--- config.mk ---
export PLATFORM = asap7
export DESIGN_NAME = threshold_sequencer
export DESIGN_NICKNAME = d
export VERILOG_FILES = /design/src/rtl/threshold_sequencer.sv
export SDC_FILE = /design/constraint.sdc
export NUM_CORES = 1
export LEC_CHECK = 0
export BUFFER_PORTS_ARGS = -buffer_cell BUFx2_ASAP7_75t_R
export CAP_MARGIN = 25
export CORE_MARGIN = 2.5
export CORE_UTILIZATION = 55
export CORNER = TC
export DETAILED_ROUTE_END_ITERATION = 10
export PLACE_DENSITY = 0.89
export SYNTH_ARGS = -nofsm -noshare
export SYNTH_HDL_FRONTEND = slang
export SYNTH_SLANG_ARGS = --single-unit
export TNS_END_PERCENT = 10
--- constraint.sdc ---
# times in ps, capacitances in fF
create_clock -name clk -period 510 [get_ports clk]
set_input_delay 127.5 -clock clk [delete_from_list [all_inputs] [get_ports clk]]
set_output_delay 127.5 -clock clk [all_outputs]
set_load 1 [all_outputs]
--- src/rtl/threshold_sequencer.sv ---
// Frame sequencer for the histogram/median threshold datapath: pass 1 fills the
// histogram, a median search latches the threshold, and pass 2 writes the thresholded pixels.
module threshold_sequencer #(
    parameter int unsigned NPIX    = 4096,
    parameter int unsigned AW      = 12,
    parameter int unsigned RD_LAT  = 1,
    parameter int unsigned TIMEOUT = 1023
) (
    input  logic          clk,
    input  logic          rst_n,
    input  logic          start,
    input  logic          abort,
    output logic [AW-1:0] rd_addr,
    output logic          rd_en,
    output logic          hist_clr,
    output logic          hist_en,
    output logic          search_start,
    input  logic          search_done,
    input  logic [7:0]    thresh_in,
    output logic [7:0]    thresh_q,
    output logic          we,
    output logic [AW-1:0] wr_addr,
    output logic          busy,
    output logic          finished,
    output logic          err
);

    localparam int unsigned MAXC = (TIMEOUT > RD_LAT) ? TIMEOUT : RD_LAT;
    localparam int unsigned CW   = $clog2(MAXC + 1);

    typedef enum logic [2:0] {IDLE, CLR, HIST, HDRN, SRCH, THR, TDRN, DONE} state_t;

    state_t        state, state_nx;
    logic [CW-1:0] cnt, cnt_nx;
    logic          last_addr, drain_end, srch_tmo;

    logic          rd_pass, rd_pass_nx;
    logic          rd_en_nx, hist_clr_nx, search_start_nx, busy_nx, finished_nx, err_nx;
    logic [AW-1:0] rd_addr_nx;
    logic [7:0]    thresh_nx;

    logic [RD_LAT-1:0] hv, wv;
    logic [AW-1:0]     wa [RD_LAT];

    assign last_addr = (rd_addr == AW'(NPIX - 1));
    assign drain_end = (cnt == CW'(RD_LAT - 1));
    assign srch_tmo  = (cnt == CW'(TIMEOUT - 1));

    always_ff @(posedge clk or negedge rst_n) begin
        if (!rst_n) begin
            state <= IDLE;
            cnt   <= '0;
        end else begin
            state <= state_nx;
            cnt   <= cnt_nx;
        end
    end

    // Abort overrides every transition, including start in IDLE.
    always_comb begin
        state_nx = state;
        unique case (state)
            IDLE:    if (start) state_nx = CLR;
            CLR:     state_nx = HIST;
            HIST:    if (last_addr) state_nx = HDRN;
            HDRN:    if (drain_end) state_nx = SRCH;
            SRCH: begin
                if (search_done)   state_nx = THR;
                else if (srch_tmo) state_nx = IDLE;
            end
            THR:     if (last_addr) state_nx = TDRN;
            TDRN:    if (drain_end) state_nx = DONE;
            DONE:    state_nx = IDLE;
            default: state_nx = IDLE;
        endcase
        if (abort) state_nx = IDLE;
    end

    // Next values of the registered outputs, decoded from the upcoming state.
    always_comb begin
        rd_en_nx        = (state_nx == HIST) || (state_nx == THR);
        rd_pass_nx      = (state_nx == THR);
        rd_addr_nx      = '0;
        if (rd_en_nx && (state_nx == state)) rd_addr_nx = rd_addr + AW'(1);
        hist_clr_nx     = (state_nx == CLR);
        search_start_nx = (state_nx == SRCH) && (state != SRCH);
        busy_nx         = (state_nx != IDLE);
        finished_nx     = (state_nx == DONE);
        thresh_nx       = thresh_q;
        err_nx          = err;
        if (!abort) begin
            if (state == SRCH && search_done) thresh_nx = thresh_in;
            if (state == IDLE && start)
                err_nx = 1'b0;
            else if (state == SRCH && !search_done && srch_tmo)
                err_nx = 1'b1;
        end
        cnt_nx = '0;
        if ((state_nx == state) && (state == HDRN || state == SRCH || state == TDRN))
            cnt_nx = cnt + CW'(1);
    end

    always_ff @(posedge clk or negedge rst_n) begin
        if (!rst_n) begin
            rd_en        <= 1'b0;
            rd_pass      <= 1'b0;
            rd_addr      <= '0;
            hist_clr     <= 1'b0;
            search_start <= 1'b0;
            busy         <= 1'b0;
            finished     <= 1'b0;
            thresh_q     <= '0;
            err          <= 1'b0;
        end else begin
            rd_en        <= rd_en_nx;
            rd_pass      <= rd_pass_nx;
            rd_addr      <= rd_addr_nx;
            hist_clr     <= hist_clr_nx;
            search_start <= search_start_nx;
            busy         <= busy_nx;
            finished     <= finished_nx;
            thresh_q     <= thresh_nx;
            err          <= err_nx;
        end
    end

    // Read-latency delay line; separate valid chains per pass, flushed on abort.
    always_ff @(posedge clk or negedge rst_n) begin
        if (!rst_n) begin
            hv <= '0;
            wv <= '0;
            for (int i = 0; i < int'(RD_LAT); i++) wa[i] <= '0;
        end else begin
            hv[0] <= rd_en & ~rd_pass;
            wv[0] <= rd_en & rd_pass;
            wa[0] <= rd_addr;
            for (int i = 1; i < int'(RD_LAT); i++) begin
                hv[i] <= hv[i-1];
                wv[i] <= wv[i-1];
                wa[i] <= wa[i-1];
            end
            if (abort) begin
                hv <= '0;
                wv <= '0;
            end
        end
    end

    assign hist_en = hv[RD_LAT-1];
    assign we      = wv[RD_LAT-1];
    assign wr_addr = wa[RD_LAT-1];

endmodule
==> flow_metrics.env, run 1 <==
export IMPL_arrival_ps=467
export IMPL_syn_to_final_growth_pct=21.9
export IMPL_clock_sinks=54
export IMPL_startpoint="rd_addr[1]"
export IMPL_insertion_delay_ps=60
export IMPL_finalCritPeriodShare_pct=83.4
export IMPL_final_common_cell="BUFx2"
export IMPL_place_hpwl_um=526
export IMPL_yosysUniqueCellTypes=29
export IMPL_tns_ps=0
export IMPL_cts_reportedPaths_clkPinSlew_ps=48
export IMPL_r2r_start="rd_addr[1]"
export IMPL_cts_max_level=2
export IMPL_postCtsSetupRepairBufs=0
export IMPL_rows=29
export IMPL_drc=0
export IMPL_yosys_warnings=1
export IMPL_critPathMaxFanout=13
export IMPL_io_buffers=52
export IMPL_skew_ps=7.13
export IMPL_start_util_pct=57.7
export IMPL_cts_hold_buf=0
export IMPL_holdCritPathClass="flop to flop"
export IMPL_syn_inst=241
export IMPL_grt_pass1_wl_mm=1.07
export IMPL_routed_wl_um=670
export IMPL_p_leak_uw=0.0315
export IMPL_overflow=0
export IMPL_root_buffer="BUFx2"
export IMPL_io_pins=53
export IMPL_grt_max_degree=55
export IMPL_crit_buf_inv=0
export IMPL_cp_top_family="simple AND/OR/NAND/NOR gates"
export IMPL_status="finished, final reports clean"
export IMPL_first_iter_violations=90
export IMPL_syn_area_um2=36.4
export IMPL_insertedDiodeCount=0
export IMPL_endpoint_kind="flop"
export IMPL_rsz0062_at_grt="no"
export IMPL_grt_pass1_vias=2210
export IMPL_cts_buffer_depth=2
export IMPL_slew_viol_final=0
export IMPL_setup_violations=0
export IMPL_cpPeakStageDelay_ps=82
export IMPL_fin_nets=359
export IMPL_via_count=2433
export IMPL_worstSetupStartpointType="flop"
export IMPL_tightest_slew_ps=229
export IMPL_cp_required_ps=552
export IMPL_cts_buffers=5
export IMPL_final_cell_mix="58 x BUFx2, 54 x DFFASRHQNx1, 54 x TIEHIx1"
export IMPL_path_cells="OR5x1 > OR4x1 > OA211x2 > AO221x1 > NOR3x1 > AO21x1 > AND4x2"
export IMPL_cts_tree="done"
export IMPL_grt_usage_pct=4.68
export IMPL_powerDensity_nw_per_um2=4010
export IMPL_die_w_um=13.1
export IMPL_wl_per_cell_um=1.65
export IMPL_ys_seq_area_share_pct=56.3
export IMPL_critPathKind="flop to flop"
export IMPL_dp_cells=397
export IMPL_core_area_um2=63.0
export IMPL_timing_fmax_mhz=2350
export IMPL_hold_viol=0
export IMPL_first_pass_iters=4
export IMPL_die_height_um=13.1
export IMPL_instances_no_fill=405
export IMPL_drtAntennaViolNets=0
export IMPL_postCtsResizedCells=0
export IMPL_slew_headroom_pct=28.5
export IMPL_hp_start="err"
export IMPL_drv_cap=0
export IMPL_place_gp_congestion=0.522
export IMPL_peakVddDrop_mv=1.46
export IMPL_cp_slowest_cell="DFFASRHQNx1"
export IMPL_synth_seq_cells=54
export IMPL_die_area_um2=172
export IMPL_drive_above_1_share_pct=30.8
export IMPL_routed_via_density=6.01
export IMPL_syn_avg_cell_area_um2=0.151
export IMPL_layout_min_cycle_time_ps=425
## kinds of logic (layout without fill, tap and decap cells)
family / after synthesis / count (layout) / synth area share (%)
AOI/OAI and AO/OA: 27 / 27 / 8.10
xor gates and xnor gates: 6 / 6 / 2.65
buffers and inverters: 55 / 108 / 7.33
DFF: 54 / 54 / 56.3
other: 1 / 54 / 0.120
and+or+nand+nor: 98 / 98 / 25.5
## per-layer routing
metal,wire length (um),global-route usage (%),vias up
M1,-,-,940
M2,227,9.67,1308
M3,326,9.02,149
M4,60,1.37,36
M5,55,2.82,0
M6,0,0,0
M7,0,0,-
## Yosys cell counts
master / instances / area share (%)
OA211x2: 3 / 0.96
OA21x2: 10 / 2.8
OR4x1: 6 / 1.7
XNOR2x2: 3 / 1.3
AND5x1: 1 / 0.32
AOI21x1: 1 / 0.32
OR5x1: 3 / 0.96
OR2x2: 7 / 1.7
DFFASRHQNx1: 54 / 56
XOR2x2: 3 / 1.3
NOR2x1: 4 / 0.96
AND4x2: 5 / 1.6
NAND3x1: 2 / 0.88
TIEHIx1: 1 / 0.12
AND3x1: 18 / 4.3
AO21x1: 5 / 1.2
AO32x1: 1 / 0.32
INVx1: 48 / 5.8
AND2x2: 11 / 2.6
AND3x2: 5 / 1.4
NOR3x1: 1 / 0.44
NAND2x1: 20 / 4.8
OAI21x1: 4 / 1.3
BUFx2: 5 / 1.0
AO221x1: 3 / 1.2
BUFx3: 1 / 0.24
OR3x1: 10 / 2.4
BUFx4f: 1 / 0.32
AND4x1: 5 / 1.4
## final timing paths
kind | slack, ps | end | cells after the start
max reg2reg | 85 | rd_addr[10] | 7
min | 57 | err | 1
max | 85 | rd_addr[10] | 7
max in group asynchronous | 355 | cnt[1] | 1
min reg2reg | 57 | err | 1
min in group asynchronous | 108 | wr_addr[1] | 1
## per-stage QoR
step | utilization [%] | worst slack (ps) | total power, uW | hold WS [ps] | area (um2)
after floorplan | - | 118 | 111 | 56.2 | 38.7
after global placement | 69.2 | 83.6 | 120 | 58.4 | 43.6
after detailed placement | 69.2 | 80.0 | 121 | 59.5 | 43.6
after CTS | 70.4 | 87.4 | 178 | 57.4 | 44.4
after global routing | 70.4 | 75.9 | 184 | 59.4 | 44.4
final | 70.4 | 84.7 | 178 | 56.9 | 44.4
## power breakdown
group	switching (uW)	leakage (uW)	internal (uW)
Clock	38.8	0.000844	21.5
Combinational	17.6	0.0225	13.7
Sequential	4.11	0.00816	81.9
Total	60.5	0.0315	117
## worst reg2reg max path, stage delays in order (launching register included)
cell,delay [ps]
DFFASRHQNx1,82
OR5x1,65
OR4x1,59
OA211x2,43
AO221x1,41
NOR3x1,16
AO21x1,51
AND4x2,52
## flip-flops by register name, summed over array words and instances, names as in the netlist
signal	cells
wr_addr	12
thresh_q	8
rd_addr	12
hist_en	1
rd_pass	1
hist_clr	1
rd_en	1
state	3
search_start	1
err	1
busy	1
we	1
cnt	10
finished	1
## final cells by class
cell class	count	area [um2]
Sequential cell	54	20.5
Fill cell	299	18.6
Multi-Input combinational cell	131	13.2
Tie cell	54	2.36
Timing Repair Buffer	52	3.79
Tap cell	58	1.69
Clock inverter	1	0.102
Inverter	48	2.10
Clock buffer	7	0.642
Note: power is estimated with default switching activity, not from simulation.
==> run 2: changes to the inputs <==
--- a/config.mk
+++ b/config.mk
@@ -5,13 +5,14 @@
 export SDC_FILE = /design/constraint.sdc
 export NUM_CORES = 1
 export LEC_CHECK = 0
+export ABC_AREA = 1
 export BUFFER_PORTS_ARGS = -buffer_cell BUFx2_ASAP7_75t_R
 export CAP_MARGIN = 25
 export CORE_MARGIN = 2.5
 export CORE_UTILIZATION = 55
 export CORNER = TC
 export DETAILED_ROUTE_END_ITERATION = 10
-export PLACE_DENSITY = 0.89
+export PLACE_DENSITY = 0.88
 export SYNTH_ARGS = -nofsm -noshare
 export SYNTH_HDL_FRONTEND = slang
 export SYNTH_SLANG_ARGS = --single-unit
==> constraint.sdc (replaced) <==
# times in ps, capacitances in fF
create_clock -name clk -period 430 [get_ports clk]
set_input_delay 107.5 -clock clk [delete_from_list [all_inputs] [get_ports clk]]
set_output_delay 107.5 -clock clk [all_outputs]
set_load 1 [all_outputs]
==> flow_metrics.env, run 2 <==
export IMPL_final_core_util_pct=68.6
export IMPL_hold_slack_ps=50.3
export IMPL_place_gp_congestion=0.517
export IMPL_synth_top_area_share_pct=49.0
export IMPL_postCtsResizedCells=0
export IMPL_place_hpwl_um=551
export IMPL_fin_nets=387
export IMPL_wl_m2_um=245
export IMPL_cts_hold_buf=0
export IMPL_synth_seq_cells=54
export IMPL_pre_cts_ws_ps=36.3
export IMPL_yosysUniqueCellTypes=29
export IMPL_syn_area_um2=41.7
export IMPL_io_buffers=52
export IMPL_synth_most_common_cell="INVx1"
export IMPL_io_pins=53
export IMPL_peakVddDrop_mv=2.53
export IMPL_drive_above_1_share_pct=28.5
export IMPL_overflow=0
export IMPL_powerDensity_nw_per_um2=6440
export IMPL_slew_viol_final=0
export IMPL_synthFlopType="DFFASRHQNx1"
export IMPL_grt_usage_pct=4.54
export IMPL_endpoint_kind="flop"
export IMPL_start_util_pct=57.7
export IMPL_yosys_area_top_type="DFFASRHQNx1"
export IMPL_layout_min_cycle_time_ps=388
export IMPL_min_path_cells=1
export IMPL_r2r_setup_slack_ps=42
export IMPL_ff2ff_path_depth=8
export IMPL_grt_pass1_wl_mm=1.14
export IMPL_postCtsSetupRepairBufs=0
export IMPL_yosys_warnings=1
export IMPL_via_count=2348
export IMPL_ys_top_cells_by_count="56 x INVx1, 54 x DFFASRHQNx1, 39 x NOR2x1"
export IMPL_cts_max_level=2
export IMPL_skew_ps=6.01
export IMPL_slew_headroom_pct=25.6
export IMPL_first_iter_violations=32
export IMPL_syn_avg_cell_area_um2=0.157
export IMPL_die_w_um=13.7
export IMPL_grt_max_degree=55
export IMPL_drv_cap=0
export IMPL_drtAntennaViolNets=0
export IMPL_timing_final_ws_setup_ps=42.2
export IMPL_cts_buffer_depth=2
export IMPL_final_common_cell="BUFx2"
export IMPL_p_leak_uw=0.0324
export IMPL_cts_reportedPaths_clkPinSlew_ps=45
export IMPL_cts_buffers=5
export IMPL_ys_seq_area_share_pct=49.0
export IMPL_hold_viol=0
export IMPL_synthTopCellsByArea="DFFASRHQNx1 49%, NOR2x1 8.2%, NOR3x2 7.0%"
export IMPL_tightest_slew_ps=238
export IMPL_core_area_um2=72.3
export IMPL_hp_start="rd_addr[10]"
export IMPL_critPathKind="flop to flop"
export IMPL_cts_tree="done"
export IMPL_wl_per_cell_um=1.56
export IMPL_die_area_um2=188
export IMPL_first_pass_iters=4
export IMPL_clock_sinks=54
export IMPL_routed_via_density=5.37
export IMPL_r2r_end="rd_addr[0]"
export IMPL_critPathMaxFanout=12
export IMPL_syn_inst=266
export IMPL_worstSetupStartpointType="flop"
export IMPL_insertedDiodeCount=0
export IMPL_rows=31
export IMPL_min_delay_worst_endpoint="wr_addr[10]"
export IMPL_drc=0
export IMPL_status="finished, final reports clean"
export IMPL_die_height_um=13.7
export IMPL_cp_required_ps=483
export IMPL_arrival_ps=441
export IMPL_root_buffer="BUFx2"
export IMPL_syn_to_final_growth_pct=18.8
export IMPL_setup_violations=0
export IMPL_async_flop_share_pct=100
export IMPL_tns_ps=0
export IMPL_holdCritPathClass="flop to flop"
export IMPL_insertion_delay_ps=58
export IMPL_wl_m4_um=48
export IMPL_final_cell_mix="57 x BUFx2, 56 x INVx1, 54 x DFFASRHQNx1, 54 x TIEHIx1, 39 x NOR2x1"
export IMPL_rsz0062_at_grt="no"
export IMPL_timing_fmax_mhz=2580
export IMPL_grt_pass1_vias=2332
export IMPL_route_m3_wl_um=346
export IMPL_r2r_start="state[2]"
export IMPL_routed_wl_um=680
export IMPL_finalCritPeriodShare_pct=90.2
export IMPL_power_uw=319
## run 2: cell types whose count changed after synthesis, sizes merged, moves of 8 or more
cell | previous run | this run
NOR2 | 4 | 42
AND4 | 10 | 1
XOR2 | 3 | 15
AND3 | 23 | 7
NOR3 | 1 | 14
OA21 | 10 | 2
INV | 48 | 59
## run 2: stage by stage
step	cells	cell area, um2
final	437	49.6
after detailed placement	429	48.9
after global placement	429	48.9
after CTS	437	49.6
after floorplan	319	44.1
after global routing	437	49.6
## run 2: worst max-delay path by stage
stage                      from           to  slack [ps]
finish                 state[2]   rd_addr[0]          42
global route           state[2]   rd_addr[0]          26
CTS                    state[2]   rd_addr[0]          42
detailed placement  search_done  rd_addr[11]          36
global placement    search_done   rd_addr[0]          41
floorplan                cnt[8]   rd_addr[1]         102
## run 2: worst max-delay path: stages (launching register included)
cell and delay (ps):
DFFASRHQNx1 98, INVx3 17, OR3x1 47, OAI21x1 28, OAI21x1 24, XOR2x2 44, NOR2x2 17, NAND2x2 71
NOR3x1 29
## run 2: layer usage
layer / share of wire [%] / global-route usage (%)
M2: 36 / 9.27
M3: 51 / 9.21
M4: 7.1 / 1.59
M5: 5.7 / 2.02
M6: 0 / 0
M7: 0 / 0
## run 2: cells by family after synthesis
| logic type | after synthesis | share of synthesized area (%) |
|---|---|---|
| AOI/OAI and AO/OA | 28 | 6.92 |
| xor gates and xnor gates | 18 | 6.92 |
| DFF | 54 | 49.0 |
| and+or+nand+nor | 101 | 28.7 |
| other | 1 | 0.105 |
| buffers and inverters | 64 | 8.31 |
## run 2: where the power goes
| group | total [uW] | internal [uW] | switching (uW) |
|---|---|---|---|
| registers | 132 | 119 | 13.0 |
| logic | 120 | 43.0 | 76.8 |
| clock network | 67.2 | 21.7 | 45.4 |
## run 2: cell type report
class                   count  area, um2
inverters                  59       2.64
repair buffers             53       3.88
clock inverters             2      0.146
clock buffers               6      0.539
multi-input cells         147       17.8
tie cells                  54       2.36
fillers                   365       22.7
flip-flops and latches     54       20.5
well taps                  62       1.81
==> run 3: changes to the inputs <==
--- a/config.mk
+++ b/config.mk
@@ -9,10 +9,10 @@
 export BUFFER_PORTS_ARGS = -buffer_cell BUFx2_ASAP7_75t_R
 export CAP_MARGIN = 25
 export CORE_MARGIN = 2.5
-export CORE_UTILIZATION = 55
+export CORE_UTILIZATION = 27
 export CORNER = TC
 export DETAILED_ROUTE_END_ITERATION = 10
-export PLACE_DENSITY = 0.88
+export PLACE_DENSITY = 0.55
 export SYNTH_ARGS = -nofsm -noshare
 export SYNTH_HDL_FRONTEND = slang
 export SYNTH_SLANG_ARGS = --single-unit
==> flow_metrics.env, run 3 (synthesis gave the netlist of run 2 again) <==
export IMPL_io_buffers=52
export IMPL_drv_cap=0
export IMPL_die_w_um=17.4
export IMPL_place_hpwl_um=590
export IMPL_rows=45
export IMPL_grt_pass1_wl_mm=1.17
export IMPL_setup_violations=0
export IMPL_cp_num_cells=8
export IMPL_start_util_pct=27.8
export IMPL_postCtsSetupRepairBufs=0
export IMPL_final_core_util_pct=33.9
export IMPL_layout_min_cycle_time_ps=385
export IMPL_cp_top_family="simple AND/OR/NAND/NOR gates"
export IMPL_drc=0
export IMPL_instances_no_fill=466
export IMPL_routed_via_density=5.12
export IMPL_syn_to_final_growth_pct=21.9
export IMPL_drive_above_1_share_pct=28.7
export IMPL_cp_required_ps=482
export IMPL_first_pass_iters=3
export IMPL_cts_tree="done"
export IMPL_cp_slowest_cell="DFFASRHQNx1"
export IMPL_hold_viol=0
export IMPL_timing_fmax_mhz=2600
export IMPL_peakVddDrop_mv=1.95
export IMPL_grt_max_degree=33
export IMPL_endpoint_kind="flop"
export IMPL_via_count=2384
export IMPL_cpMostUsedCell="OAI21x1"
export IMPL_cts_max_level=2
export IMPL_io_pins=53
export IMPL_cts_buffer_depth=2
export IMPL_place_gp_congestion=0.511
export IMPL_holdCritPathClass="flop to flop"
export IMPL_use_m2_pct=6.09
export IMPL_grt_usage_pct=3.06
export IMPL_routed_wl_um=740
export IMPL_slew_viol_final=0
export IMPL_cts_hold_buf=0
export IMPL_dp_cells=458
export IMPL_rsz0062_at_grt="no"
export IMPL_grt_most_used_layer="M3"
export IMPL_die_height_um=17.4
export IMPL_first_iter_violations=28
export IMPL_overflow=0
export IMPL_core_area_um2=150
export IMPL_final_cell_mix="56 x INVx1, 54 x DFFASRHQNx1, 54 x TIEHIx1"
export IMPL_root_buffer="BUFx4"
export IMPL_worstSetupStartpointType="flop"
export IMPL_fin_nets=388
export IMPL_m3_usage_pct=6.13
export IMPL_cts_buffers=5
export IMPL_grt_use_m4_pct=0.956
export IMPL_die_area_um2=304
export IMPL_wl_per_cell_um=1.59
export IMPL_insertedDiodeCount=0
export IMPL_tightest_slew_ps=157
export IMPL_arrival_ps=437
export IMPL_drtAntennaViolNets=0
export IMPL_tns_ps=0
export IMPL_cpPeakStageDelay_ps=93
export IMPL_cts_reportedPaths_clkPinSlew_ps=30
export IMPL_powerDensity_nw_per_um2=6710
export IMPL_finalCritPeriodShare_pct=89.6
export IMPL_slew_headroom_pct=50.8
export IMPL_fillers=724
export IMPL_min_path_cells=1
export IMPL_ff2ff_path_depth=8
export IMPL_path_cells="INVx3 > OR3x1 > OAI21x1 > OAI21x1 > XOR2x2 > NOR2x2 > NAND2x2 > NOR3x1"
export IMPL_status="finished, final reports clean"
export IMPL_crit_buf_inv=1
export IMPL_critPathMaxFanout=12
export IMPL_critPathKind="flop to flop"
export IMPL_postCtsResizedCells=0
export IMPL_skew_ps=5.40
export IMPL_grt_pass1_vias=2271
export IMPL_final_common_cell="INVx1"
export IMPL_p_leak_uw=0.0331
export IMPL_insertion_delay_ps=61
export IMPL_clock_sinks=54
[run 3: changes by cell type in the layout (fill, tap and decap cells not counted), sizes merged]
cell and change:
BUF +2, INV -1
[run 3: area by class of cell]
class | count | area, um2 | share of cell area, %
Timing Repair Buffer | 54 | 4.02 | 7.91
Sequential cell | 54 | 20.5 | 40.2
Clock inverter | 1 | 0.0729 | 0.143
Multi-Input combinational cell | 147 | 17.8 | 34.9
Tap cell | 90 | 2.62 | 5.16
Tie cell | 54 | 2.36 | 4.64
Inverter | 59 | 2.64 | 5.19
Clock buffer | 7 | 0.919 | 1.81
[run 3: final timing paths]
check | startpoint | end | slack, ps
worst min register to register | rd_addr[10] | wr_addr[10] | 54
worst max-delay path | state[2] | rd_addr[0] | 45
worst max register to register | state[2] | rd_addr[0] | 45
worst min-delay path | rd_addr[10] | wr_addr[10] | 54
max in group asynchronous | rst_n | wr_addr[2] | 289
min in group asynchronous | rst_n | cnt[6] | 55
[run 3: report_power, final]
| group | total, uW | internal (uW) | switching [uW] |
|---|---|---|---|
| combinational | 120 | 43.3 | 76.9 |
| sequential | 132 | 120 | 12.7 |
| clock | 88.7 | 41.6 | 47.1 |
[run 3: worst register-to-register path, stage by stage (launching register included)]
cell,delay [ps]
DFFASRHQNx1,93
INVx3,18
OR3x1,48
OAI21x1,28
OAI21x1,24
XOR2x2,43
NOR2x2,17
NAND2x2,72
NOR3x1,35
[run 3: per-layer routing]
metal	vias to the layer above	routed length (um)	part of all wire [%]
M2	1314	274	37
M6	0	0	0
M1	948	-	-
M7	-	0	0
M3	85	370	50
M4	37	44	5.9
M5	0	52	7.0
[run 3: stage by stage]
step                      area [um2]  hold slack [ps]  total power [uW]  setup WS [ps]
after floorplan                 44.1             54.6               239            102
after global placement          49.9             55.4               258           38.4
after detailed placement        49.9             55.8               258           34.6
after CTS                       50.9             54.7               347           44.9
after global routing            50.9             52.9               358           25.9
final                           50.9             54.4               341           44.8
